==> src/rtl/dac_seq_pkg.sv <==
// Shared types and default widths for the DAC update sequencer.
package dac_seq_pkg;
  localparam int CH_BITS_DEF = 3;
  localparam int DATA_W_DEF  = 12;
  localparam int NUM_CH      = 2**CH_BITS_DEF;

  typedef enum logic [2:0] {BOOT, IDLE, LAUNCH, WAIT_BUSY, WAIT_DONE} seq_state_e;
endpackage

==> src/rtl/dac_rr_pick.sv <==
// Round-robin picker: first set bit of pend at or after ptr, wrapping.
module dac_rr_pick #(
  parameter int CH_BITS = 3
) (
  input  logic [2**CH_BITS-1:0] pend,
  input  logic [CH_BITS-1:0]    ptr,
  output logic                  vld,
  output logic [CH_BITS-1:0]    idx
);
  localparam int N = 2**CH_BITS;

  // Scan from the farthest offset down so the nearest pending channel wins.
  always_comb begin
    vld = 1'b0;
    idx = ptr;
    for (int i = N-1; i >= 0; i--) begin
      if (pend[ptr + CH_BITS'(i)]) begin
        vld = 1'b1;
        idx = ptr + CH_BITS'(i);
      end
    end
  end
endmodule

==> src/rtl/dac_sequencer.sv <==
// Shadow register file + dirty tracking feeding an SPI DAC one channel at a time.
module dac_sequencer
  import dac_seq_pkg::*;
#(
  parameter int CH_BITS        = CH_BITS_DEF,
  parameter int DATA_W         = DATA_W_DEF,
  parameter int REFRESH_CYCLES = 0,
  parameter int BUSY_TIMEOUT   = 16
) (
  input  logic                  clk,
  input  logic                  rst_n,
  input  logic                  wr_en,
  input  logic [CH_BITS-1:0]    wr_addr,
  input  logic [DATA_W-1:0]     wr_data,
  input  logic                  dac_idle,
  output logic [CH_BITS-1:0]    dac_address,
  output logic [DATA_W-1:0]     dac_value,
  output logic                  dac_trigger,
  output logic                  busy,
  output logic [2**CH_BITS-1:0] pending,
  output logic                  err
);
  localparam int N  = 2**CH_BITS;
  localparam int TW = $clog2(BUSY_TIMEOUT+1);

  seq_state_e               state, state_nx;
  logic [N-1:0][DATA_W-1:0] shadow;
  logic [CH_BITS-1:0]       ptr, pick_idx;
  logic                     pick_vld;
  logic [TW-1:0]            tcnt, tcnt_nx;
  logic                     boot_q;
  logic                     refresh_wrap;
  logic                     load, timeout, done;
  logic [N-1:0]             set_vec, clr_vec;

  dac_rr_pick #(.CH_BITS(CH_BITS)) u_pick (
    .pend (pending),
    .ptr  (ptr),
    .vld  (pick_vld),
    .idx  (pick_idx)
  );

  generate
    if (REFRESH_CYCLES > 0) begin : g_ref
      localparam int RW = (REFRESH_CYCLES > 1) ? $clog2(REFRESH_CYCLES) : 1;
      logic [RW-1:0] rcnt;
      assign refresh_wrap = (rcnt == RW'(REFRESH_CYCLES-1));
      always_ff @(posedge clk or negedge rst_n) begin
        if (!rst_n)            rcnt <= '0;
        else if (refresh_wrap) rcnt <= '0;
        else                   rcnt <= rcnt + 1'b1;
      end
    end else begin : g_noref
      assign refresh_wrap = 1'b0;
    end
  endgenerate

  // Timeout counter starts at launch so err lands BUSY_TIMEOUT clk after the trigger.
  always_comb begin
    state_nx = state;
    tcnt_nx  = tcnt;
    load     = 1'b0;
    timeout  = 1'b0;
    done     = 1'b0;
    case (state)
      BOOT:      if (dac_idle && boot_q) state_nx = IDLE;
      IDLE:      if (pick_vld) begin
                   load     = 1'b1;
                   tcnt_nx  = '0;
                   state_nx = LAUNCH;
                 end
      LAUNCH:    begin
                   tcnt_nx  = tcnt + 1'b1;
                   state_nx = WAIT_BUSY;
                 end
      WAIT_BUSY: if (!dac_idle) state_nx = WAIT_DONE;
                 else if (tcnt == TW'(BUSY_TIMEOUT-1)) begin
                   timeout  = 1'b1;
                   state_nx = IDLE;
                 end else tcnt_nx = tcnt + 1'b1;
      WAIT_DONE: if (dac_idle) begin
                   done     = 1'b1;
                   state_nx = IDLE;
                 end
      default:   state_nx = BOOT;
    endcase
  end

  // Sets are applied after clears, so a write/refresh/requeue beats the pick clear.
  always_comb begin
    set_vec = '0;
    clr_vec = '0;
    if (wr_en)        set_vec[wr_addr]     = 1'b1;
    if (timeout)      set_vec[dac_address] = 1'b1;
    if (refresh_wrap) set_vec              = '1;
    if (load)         clr_vec[pick_idx]    = 1'b1;
  end

  assign dac_trigger = (state == LAUNCH);

  always_ff @(posedge clk or negedge rst_n) begin
    if (!rst_n) begin
      state       <= BOOT;
      tcnt        <= '0;
      boot_q      <= 1'b0;
      ptr         <= '0;
      pending     <= '0;
      dac_address <= '0;
      dac_value   <= '0;
      busy        <= 1'b0;
      err         <= 1'b0;
    end else begin
      state   <= state_nx;
      tcnt    <= tcnt_nx;
      boot_q  <= (state == BOOT) && dac_idle;
      pending <= (pending & ~clr_vec) | set_vec;
      if (load) begin
        dac_address <= pick_idx;
        dac_value   <= shadow[pick_idx];
        busy        <= 1'b1;
      end
      if (timeout || done) busy <= 1'b0;
      if (timeout)         err  <= 1'b1;
      if (done)            ptr  <= dac_address + 1'b1;
    end
  end

  always_ff @(posedge clk or negedge rst_n) begin
    if (!rst_n)     shadow          <= '0;
    else if (wr_en) shadow[wr_addr] <= wr_data;
  end
endmodule

==> config.mk <==
export PLATFORM = ihp-sg13g2
export DESIGN_NAME = dac_sequencer
export DESIGN_NICKNAME = d
export VERILOG_FILES = /design/src/rtl/dac_seq_pkg.sv /design/src/rtl/dac_rr_pick.sv /design/src/rtl/dac_sequencer.sv
export SDC_FILE = /design/constraint.sdc
export NUM_CORES = 1
export LEC_CHECK = 0
export BUFFER_PORTS_ARGS = -buffer_cell sg13g2_buf_1
export CAP_MARGIN = 20
export CORE_MARGIN = 20
export CORE_UTILIZATION = 31
export DETAILED_ROUTE_END_ITERATION = 10
export HOLD_SLACK_MARGIN = 0.08
export PLACE_DENSITY = 0.54
export SYNTH_ARGS = -nofsm -noshare
export SYNTH_HDL_FRONTEND = slang
export SYNTH_SLANG_ARGS = --single-unit
==> constraint.sdc <==
create_clock -name clk -period 1.9 [get_ports clk]
set_clock_uncertainty 0.1 [all_clocks]
set_input_delay 0.095 -clock clk [delete_from_list [all_inputs] [get_ports clk]]
set_output_delay 0.095 -clock clk [all_outputs]
set_load 0.05 [all_outputs]
Word level (Yosys, flattened, before mapping)
Index checks and enable logic that the tools add are counted.
{"block": "word_totals", "reg_bits": 133, "inputBits": 19, "out_inout_bits": 26, "wordCells": 131}
{"block": "op_classes", "n_addsub": 9, "order_cmp": 14, "eq_ne": 11, "muxes": 65, "bitwise": 4, "n_reduce_logical": 11}
{"cell": "bitwise mux 96 bit", "count": 1}
{"cell": "less-than comparator 3 x 4 -> 1 bit, second input constant", "count": 11}
{"cell": "2-to-1 mux 3 bit", "count": 13}
{"cell": "binary-select mux 12 bit (select 3 bit)", "count": 1}
{"cell": "demux 12 bit (select 3 bit)", "count": 1}
{"cell": "2-to-1 mux 1 bit", "count": 28}
{"cell": "binary-select mux 1 bit (select 3 bit)", "count": 8}
{"cell": "2-to-1 mux 12 bit", "count": 2}
{"cell": "2-to-1 mux 8 bit", "count": 3}
{"cell": "OR 8 bit", "count": 2}
{"cell": "2-to-1 mux 5 bit", "count": 3}
{"cell": "one-hot mux 3 bit (5 select lines)", "count": 1}
{"cell": "one-hot mux 5 bit (3 select lines)", "count": 1}
{"cell": "adder 3 bit, second input constant", "count": 4}
{"cell": "!= test 2 bit, second input constant", "count": 5}
{"cell": "demux 1 bit (select 3 bit)", "count": 3}
{"cell": "greater-or-equal comparator 3 x 1 -> 1 bit, second input constant", "count": 3}
{"cell": "bitwise AND 8 bit", "count": 1}
{"cell": "NOT 8 bit", "count": 1}
{"cell": "AND reduction 4 bit", "count": 2}
{"cell": "adder 3 x 1 -> 3 bit, second input constant", "count": 2}
{"cell": "adder 3 x 2 -> 3 bit, second input constant", "count": 2}
{"cell": "equality test 3 x 2 -> 1 bit, second input constant", "count": 2}
{"cell": "adder 5 x 1 -> 5 bit, second input constant", "count": 1}
{"cell": "9 further kinds", "count": 13}

Depth between registers and ports, before layout
Gate-level depths: netlist of run 1.
{"block": "depth", "ltp_word": 19, "depth_mapped": 15, "ltp_nobuf": 10}

Hierarchy
A second synthesis of run 1 with hierarchy kept.
{"block": "unflattened", "hier_cells": 631, "area_unflattened_um2": 12954.1}
{"module": "dac_sequencer", "n_inst": 1, "cells_each": 527, "area_per_inst_um2": 11624.3, "seq_area_each_um2": 6515.5}
{"module": "dac_rr_pick", "n_inst": 1, "cells_each": 104, "area_per_inst_um2": 1329.8, "seq_area_each_um2": 0.0}

Worst setup path after synthesis of run 1
Ideal clock, no wire load.
{"block": "synth_timing", "path_kind": "reg-to-reg", "start": "register pending[2]", "end": "register dac_value[0]", "setup_time_ps": 133, "t_arrival_ps": 1807, "t_required_ps": 1667, "slack_ps": -140, "stages_incl_launch_ff": 14, "n_path_buf": 3, "period_less_slack_ps": 2040, "path_cell_list": "dfrbpq_1 buf_4 mux2_2 a22oi_1 o21ai_1 nor4_1 o21ai_1 nand2_1 xnor2_1 buf_4 buf_4 mux2_1 a22oi_1 nand4_1"}
{"block": "synth_between", "elab_chain_cells": 12, "elab_cells_between_ends": 36, "cone_classes": "36 x mux"}
{"element": "start: declaration", "line": "dac_sequencer.sv:20", "source": "output logic [2**CH_BITS-1:0] pending,"}
{"element": "start signal: assignment", "line": "dac_sequencer.sv:116", "source": "pending <= (pending & ~clr_vec) | set_vec;"}
{"element": "binary-select mux 1 bit (select 3 bit)", "line": "dac_rr_pick.sv:17", "source": "if (pend[ptr + CH_BITS'(i)]) begin"}
{"element": "2-to-1 mux 1 bit (not written as such)", "line": "dac_rr_pick.sv:17"}
{"element": "2-to-1 mux 3 bit or 2-to-1 mux 1 bit (tied branches) (8 in series)", "line": "dac_rr_pick.sv:17"}
{"element": "binary-select mux 12 bit (select 3 bit) or 2-to-1 mux 1 bit (tied branches)", "line": "dac_sequencer.sv:119, dac_sequencer.sv:67"}
{"element": "2-to-1 mux 12 bit (not written as such) or 2-to-1 mux 1 bit (tied branches)", "line": "dac_sequencer.sv:119, dac_sequencer.sv:65"}
{"element": "end signal: assignment", "line": "dac_sequencer.sv:119", "source": "dac_value <= shadow[pick_idx];"}
{"element": "end: declaration", "line": "dac_sequencer.sv:17", "source": "output logic [DATA_W-1:0] dac_value,"}
Parallel ways exist; a longest one is shown, timed or not. The select of a mux whose other input is x is not followed.
A chain may end at the register's enable or synchronous reset.

Final worst setup path of run 1
{"block": "layout_timing", "start": "register ptr[0]", "end": "register dac_value[10]"}
{"block": "layout_between", "elab_chain_cells": 13, "elab_cells_between_ends": 43, "cone_classes": "7 x add/sub; 36 x mux"}
{"element": "start: declaration", "line": "dac_sequencer.sv:28", "source": "logic [CH_BITS-1:0] ptr, pick_idx;"}
{"element": "start signal: assignment", "line": "dac_sequencer.sv:124", "source": "if (done) ptr <= dac_address + 1'b1;"}
{"element": "adder 3 bit", "line": "dac_rr_pick.sv:17, dac_rr_pick.sv:19"}
{"element": "binary-select mux 1 bit (select 3 bit)", "line": "dac_rr_pick.sv:17"}
{"element": "2-to-1 mux 1 bit (not written as such)", "line": "dac_rr_pick.sv:17"}
{"element": "2-to-1 mux 3 bit or 2-to-1 mux 1 bit (tied branches) (8 in series)", "line": "dac_rr_pick.sv:17"}
{"element": "binary-select mux 12 bit (select 3 bit) or 2-to-1 mux 1 bit (tied branches)", "line": "dac_sequencer.sv:119, dac_sequencer.sv:67"}
{"element": "2-to-1 mux 12 bit (not written as such) or 2-to-1 mux 1 bit (tied branches)", "line": "dac_sequencer.sv:119, dac_sequencer.sv:65"}
Parallel ways exist; a longest one is shown, timed or not. The select of a mux whose other input is x is not followed.

==> impl_results.md, run 1 <==
- Register area share after synthesis: 50.5%
- Fillers: 2458
- Status: finished with violations
- Initial core utilization: 31.6%
- Starting DRT DRC Count: between 300 and 400
- Cell area after layout: 16400 um^2
- Wirelength per Cell: between 30 and 40 um
- Skew-Pair Late Insertion Delay: 0.37 ns
- Tmin final: 2.12 ns
- Peak VDD IR: 12.9 mV
- Final HPWL DP: 21.0 mm
- Clk buf depth: 3
- Final Total Pwr: 15.2 mW
- Crit path capture: dac_value[10]$_DFFE_PN0P_
- CORE AREA: between 40000 and 50000 um^2
- Synthesized cell area: 12900 um^2
- Final hold vios: 0
- First-pass GRT wire length: 43.6 mm
- Drt pass-1 iters: 4
- Average size of a mapped cell: 20.2 um^2
- Routed wire length: 28.4 mm
- Die W: 244 um
- Initial antenna violation count: 0
- Final Wtd Congestion: 0.490
- Max-fanout violation count: 1
- Synth area leaders: dfrbpq_1 (51%), mux2_1 (19%), mux4_1 (3.5%)
- Mapped Nets: 657
- Area Overhead vs Synth: 27.2%
- Fraction of layout cells with a size suffix above 1: between 10% and 20%
- Vias in the first global route: 6197
- RSZ-0062 raised after global routing: true
- R2R cell count: 15
- R2R Path End: dac_value[10]$_DFFE_PN0P_
- PD cells: 926 nW/um^2
- Post-Syn Instances: 638
- CTS tree: done
- Final period utilization: 112%
- Worst Hold Class: primary input to flop
- Crit. Startpoint: ptr[0]$_DFFE_PN0P_
- Maxcap violations: 0
- Setup TNS: -3.60 ns
- CP max FO: 6
- Drt drc: 0
- Port Buf Inserts: 44
- Most frequent cells in the layout: buf_1 (184), mux2_1 (132), dfrbpq_1 (122)
- Placed instance area: 14100 um^2
- Arr. time, crit path: 2.25 ns
- Leak pwr: 1650 nW
- Row Count: 53
- Synth Register Bits: 133
- Remaining Overflow, GRT: 0
- R2r setup slk: -0.22 ns
- CP Cell Sequence: buf_8 -> mux4_1 -> nand2b_1 -> o21ai_1 -> buf_2 -> nand2b_1 -> o21ai_1 -> nand2_2 -> buf_2 -> xnor2_1 -> buf_2 -> nor3_2 -> buf_1 -> a221oi_1 -> o21ai_1
- Slowest CP cell: dfrbpq_2
- Critical R2R Launch: ptr[0]$_DFFE_PN0P_
- Failing checks: max-fanout violations, negative setup slack
- Startpoint types: flop
- Distinct cell type count after synthesis: 37
- Yosys warns: 1
- Largest net degree at the start of global routing: 17
- Worst-margin pin slew: roughly 0.34 ns
- Crit end category: flop
- # IOs: 45
- Crit-path max cell delay: between 0.2 and 0.25 ns
- Slew headroom: 86.3%
- # setup viols final: 25
- WS Path Type: flop to flop
- Setup WS post-layout: -0.219 ns
- Clock root cell: buf_8
- CTS clk-pin slew, worst paths: 0.02 ns
- Vias per std cell: 6.58
- H-tree depth: 5
- Vias: 5867
- Ant diodes: 0
- Die Area: 59500 um^2
- Total track usage: 6.37%
- CP required: 2.03 ns
- Commonest non-fill, non-tap cell in the layout: buf_1
- CTS Buf Count: 49
- Sink Count: 133
- TAP cells: 0
- Post-Route Utilization: between 40% and 50%
- Die H: 244 um
- Max-slew violation count: 0
- Fmax: 472 MHz
- Antenna Violating Nets Remaining: 0
- Top cell type's share of synthesized area: 50.5%
- Cell accounting for the most synthesized area: dfrbpq_1
- Final #Nets: about 900
- Hold slack: between 0.1 and 0.15 ns
layer usage:
metal / GRT usage, % / wire length (um) / vias up
Metal5: 0 / 28 / -
Metal4: 0.111 / 897 / 4
Metal3: 10.1 / 12500 / 168
Metal2: 15.9 / 15000 / 2768
Metal1: - / - / 2927
stage by stage:
stage	std cells	setup WS, ns
global placement	792	-0.314
global route	892	-0.305
finish	892	-0.219
CTS	883	-0.144
detailed placement	792	-0.362
floorplan	638	-0.00613
sequential cells by signal, summed over array words and instances (netlist names):
signal	count
dac_address	3
busy	1
pending	8
ptr	3
shadow	96
err	1
boot_q	1
dac_value	12
state	3
tcnt	5
cell usage after synthesis, drive strengths merged:
cell,number
nand2b,14
mux2,134
xor2,3
nand2,35
or4,2
nand3,15
or2,7
and4,3
mux4,12
nor2b,15
nor4,7
a221oi,11
nand3b,3
o21ai,30
nor3,14
a21oi,23
nor2,28
inv,19
and2,15
a22oi,35
and3,6
nand4,7
xnor2,4
dfrbpq,133
a21o,3
buf,60
kinds of logic after synthesis:
kind of cell,count (synthesis),synth area share (%)
flip-flops,133,50.5
AND/OR/NAND/NOR,171,12.2
multiplexers,146,22.4
XOR/XNOR,7,0.788
buffers and inverters,79,5.92
AO/OA/AOI/OAI,102,8.20
critical path: cells and delay by family (launching register included):
family	cells	cell delay, ns
AO/OA/AOI/OAI	4	0.32
AND/OR/NAND/NOR	4	0.43
XOR/XNOR	1	0.10
buffers and inverters	5	0.56
flip-flops	1	0.24
multiplexers	1	0.22
power breakdown:
group	internal (mW)	switching, mW	total [mW]
Sequential	4.80	0.426	5.23
Combinational	3.42	3.01	6.42
Clock	2.50	1.03	3.54
final cells by class:
type                    count  area (um^2)  area share, %
flip-flops and latches    133         6540           39.8
multi-input cells         426         5680           34.6
repair buffers            259         2550           15.5
clock buffers              50         1510           9.21
inverters                  19          111          0.674
clock inverters             5         27.2          0.166
timing repair:
action / 4_1_cts / 5_1_grt
setup buffers: 20 / 12
gates resized for setup: 27 / 30
hold endpoints to repair: 106 / 0
setup endpoints to repair: 27 / 29
hold buffers: 16 / 0
pin swaps: 36 / 32
how the worst min path moves through the flow:
stage,start,end,slack [ns],depth (start not counted)
after floorplan,dac_idle,state[2]$_DFFE_PN0P_,0.05,1
after global placement,tcnt[2]$_DFFE_PN0P_,tcnt[2]$_DFFE_PN0P_,0.19,1
after detailed placement,err$_DFFE_PN0P_,err$_DFFE_PN0P_,0.20,1
after CTS,wr_addr[2],shadow[30]$_DFFE_PN0P_,0.09,4
after global routing,wr_addr[2],shadow[30]$_DFFE_PN0P_,0.12,4
final,wr_addr[2],shadow[30]$_DFFE_PN0P_,0.11,4
No activity file was read; power rests on OpenSTA's default activity.
==> run 2: changes to the inputs <==
CELL_PAD_IN_SITES_DETAIL_PLACEMENT = 0   (was default)
CELL_PAD_IN_SITES_GLOBAL_PLACEMENT = 1   (was default)
PLACE_DENSITY = 0.61   (was 0.54)
==> impl_results.md, run 2 (synthesized netlist as in run 1, its figures left out) <==
- Status: finished with violations
- Failing checks: max-fanout violations, negative setup slack
- RSZ-0062 raised after global routing: true
- Hold slack: 0.103 ns
- CTS clk-pin slew, worst paths: 0.03 ns
- Ant diodes: 0
- Hold path depth: 4
- Area Overhead vs Synth: 28.9%
- Setup WS post-layout: -0.256 ns
- Fillers: approximately 2400
- CP required: roughly 2 ns
- Biggest regs: shadow x96, dac_value x12, pending x8
- Starting DRT DRC Count: 364
- Final hold vios: 0
- First-pass GRT wire length: 46.1 mm
- Routed wire length: 29.8 mm
- Peak VDD IR: approximately 18 mV
- Leak pwr: 1640 nW
- Worst-margin pin slew: 0.551 ns
- H-tree depth: 5
- Total track usage: 6.81%
- Most frequent cells in the layout: buf_1 (172), mux2_1 (133), dfrbpq_1 (122)
- Sink Count: ~130
- Final HPWL DP: 21.7 mm
- Vias per std cell: 6.67
- Setup TNS: -4.65 ns
- Die W: ~240 um
- Worst Hold Class: primary input to flop
- CP max FO: 6
- Final #Nets: 906
- CORE AREA: 40800 um^2
- Startpoint types: flop
- Antenna Violating Nets Remaining: 0
- # IOs: 45
- R2R Path End: dac_value[8]$_DFFE_PN0P_
- Vias: roughly 5900
- Fmax: 464 MHz
- Clk buf depth: 3
- Die H: 244 um
- Remaining Overflow, GRT: 0
- Arr. time, crit path: about 2.3 ns
- R2R cell count: 15
- Clock root cell: buf_8
- Final Wtd Congestion: approximately 0.48
- Crit path capture: dac_value[8]$_DFFE_PN0P_
- Fraction of layout cells with a size suffix above 1: between 10% and 20%
- Vias in the first global route: 6333
- Crit. Startpoint: ptr[1]$_DFFE_PN0P_
- Row Count: 53
- Maxcap violations: 0
- Wirelength per Cell: 33.5 um
- Max reg flops: between 90 and 100
- TAP cells: 0
- Drt drc: 0
- Crit end category: flop
- Tmin final: 2.16 ns
- Max-fanout violation count: 1
- Commonest non-fill, non-tap cell in the layout: buf_1
- Final period utilization: 113%
- Most flops, register: shadow
- Max-slew violation count: 0
- CTS tree: done
- Drt pass-1 iters: 5
- R2r setup slk: -0.26 ns
- Initial core utilization: 31.6%
- CTS Buf Count: ~50
- PD cells: around 920 nW/um^2
- Skew-Pair Late Insertion Delay: 0.36 ns
- Slew headroom: 78.0%
- Pre-CTS WS: -0.359 ns
- # setup viols final: 26
- Die Area: a little under 60000 um^2
- Largest net degree at the start of global routing: 17
- Port Buf Inserts: 44
- WS Path Type: flop to flop
- Critical R2R Launch: ptr[1]$_DFFE_PN0P_
- Initial antenna violation count: 0
run 2: per-layer routing:
metal	global-route usage, %	routed length [um]	vias up
Metal5	0	0	-
Metal4	0.163	1160	0
Metal3	10.6	12900	175
Metal2	17.2	15800	2842
Metal1	-	-	2922
run 2: worst max-delay path, cell delays in order, from the launching register on:
cell      delay, ns
dfrbpq_2       0.22
buf_8          0.10
buf_1          0.07
nor2_2         0.07
xnor2_1        0.15
mux4_1         0.32
buf_2          0.10
inv_2          0.03
nand4_1        0.10
buf_2          0.12
nand3_1        0.05
buf_4          0.11
nor2_1         0.05
and3_2         0.15
a22oi_1        0.11
nand4_1        0.15
run 2: repair_timing:
action                                  4_1_cts  5_1_grt
pin swaps                                    42       51
endpoints found under the setup margin       29       31
endpoints found under the hold margin       101        0
resized for setup                            38       28
setup buffers                                29       17
hold buffers                                 17        0
run 2: how the worst min path moves through the flow:
stage | slack, ns | from | endpoint
2_1_floorplan | 0.05 | dac_idle | state[2]$_DFFE_PN0P_
3_3_place_gp | 0.19 | tcnt[2]$_DFFE_PN0P_ | tcnt[2]$_DFFE_PN0P_
3_5_place_dp | 0.20 | err$_DFFE_PN0P_ | err$_DFFE_PN0P_
4_1_cts | 0.09 | wr_addr[1] | shadow[39]$_DFFE_PN0P_
5_1_grt | 0.11 | wr_addr[1] | shadow[39]$_DFFE_PN0P_
6_report | 0.10 | wr_addr[1] | shadow[42]$_DFFE_PN0P_
run 2: area by class of cell:
class	count	area, um^2	area share (%)
clock buffers	50	1510	9.09
multi-input cells	426	5750	34.6
inverters	19	111	0.665
flip-flops and latches	133	6540	39.3
repair buffers	258	2700	16.2
clock inverters	5	27.2	0.164
run 2: through the flow:
| stage | instance area, um^2 | std cells | util (%) | power, mW |
|---|---|---|---|---|
| floorplan | 13000 | 638 | - | 9.06 |
| global placement | 14200 | 783 | 34.8 | 11.0 |
| detailed placement | 14200 | 783 | 34.8 | 11.0 |
| CTS | 16400 | 883 | 40.3 | 14.9 |
| global route | 16600 | 891 | 40.8 | 16.0 |
| finish | 16600 | 891 | 40.8 | 15.3 |
run 2: report_power, final:
part / switching, mW / internal, mW
registers: 0.391 / 4.80
clock network: 1.04 / 2.50
logic: 3.07 / 3.46
total: 4.50 / 10.8
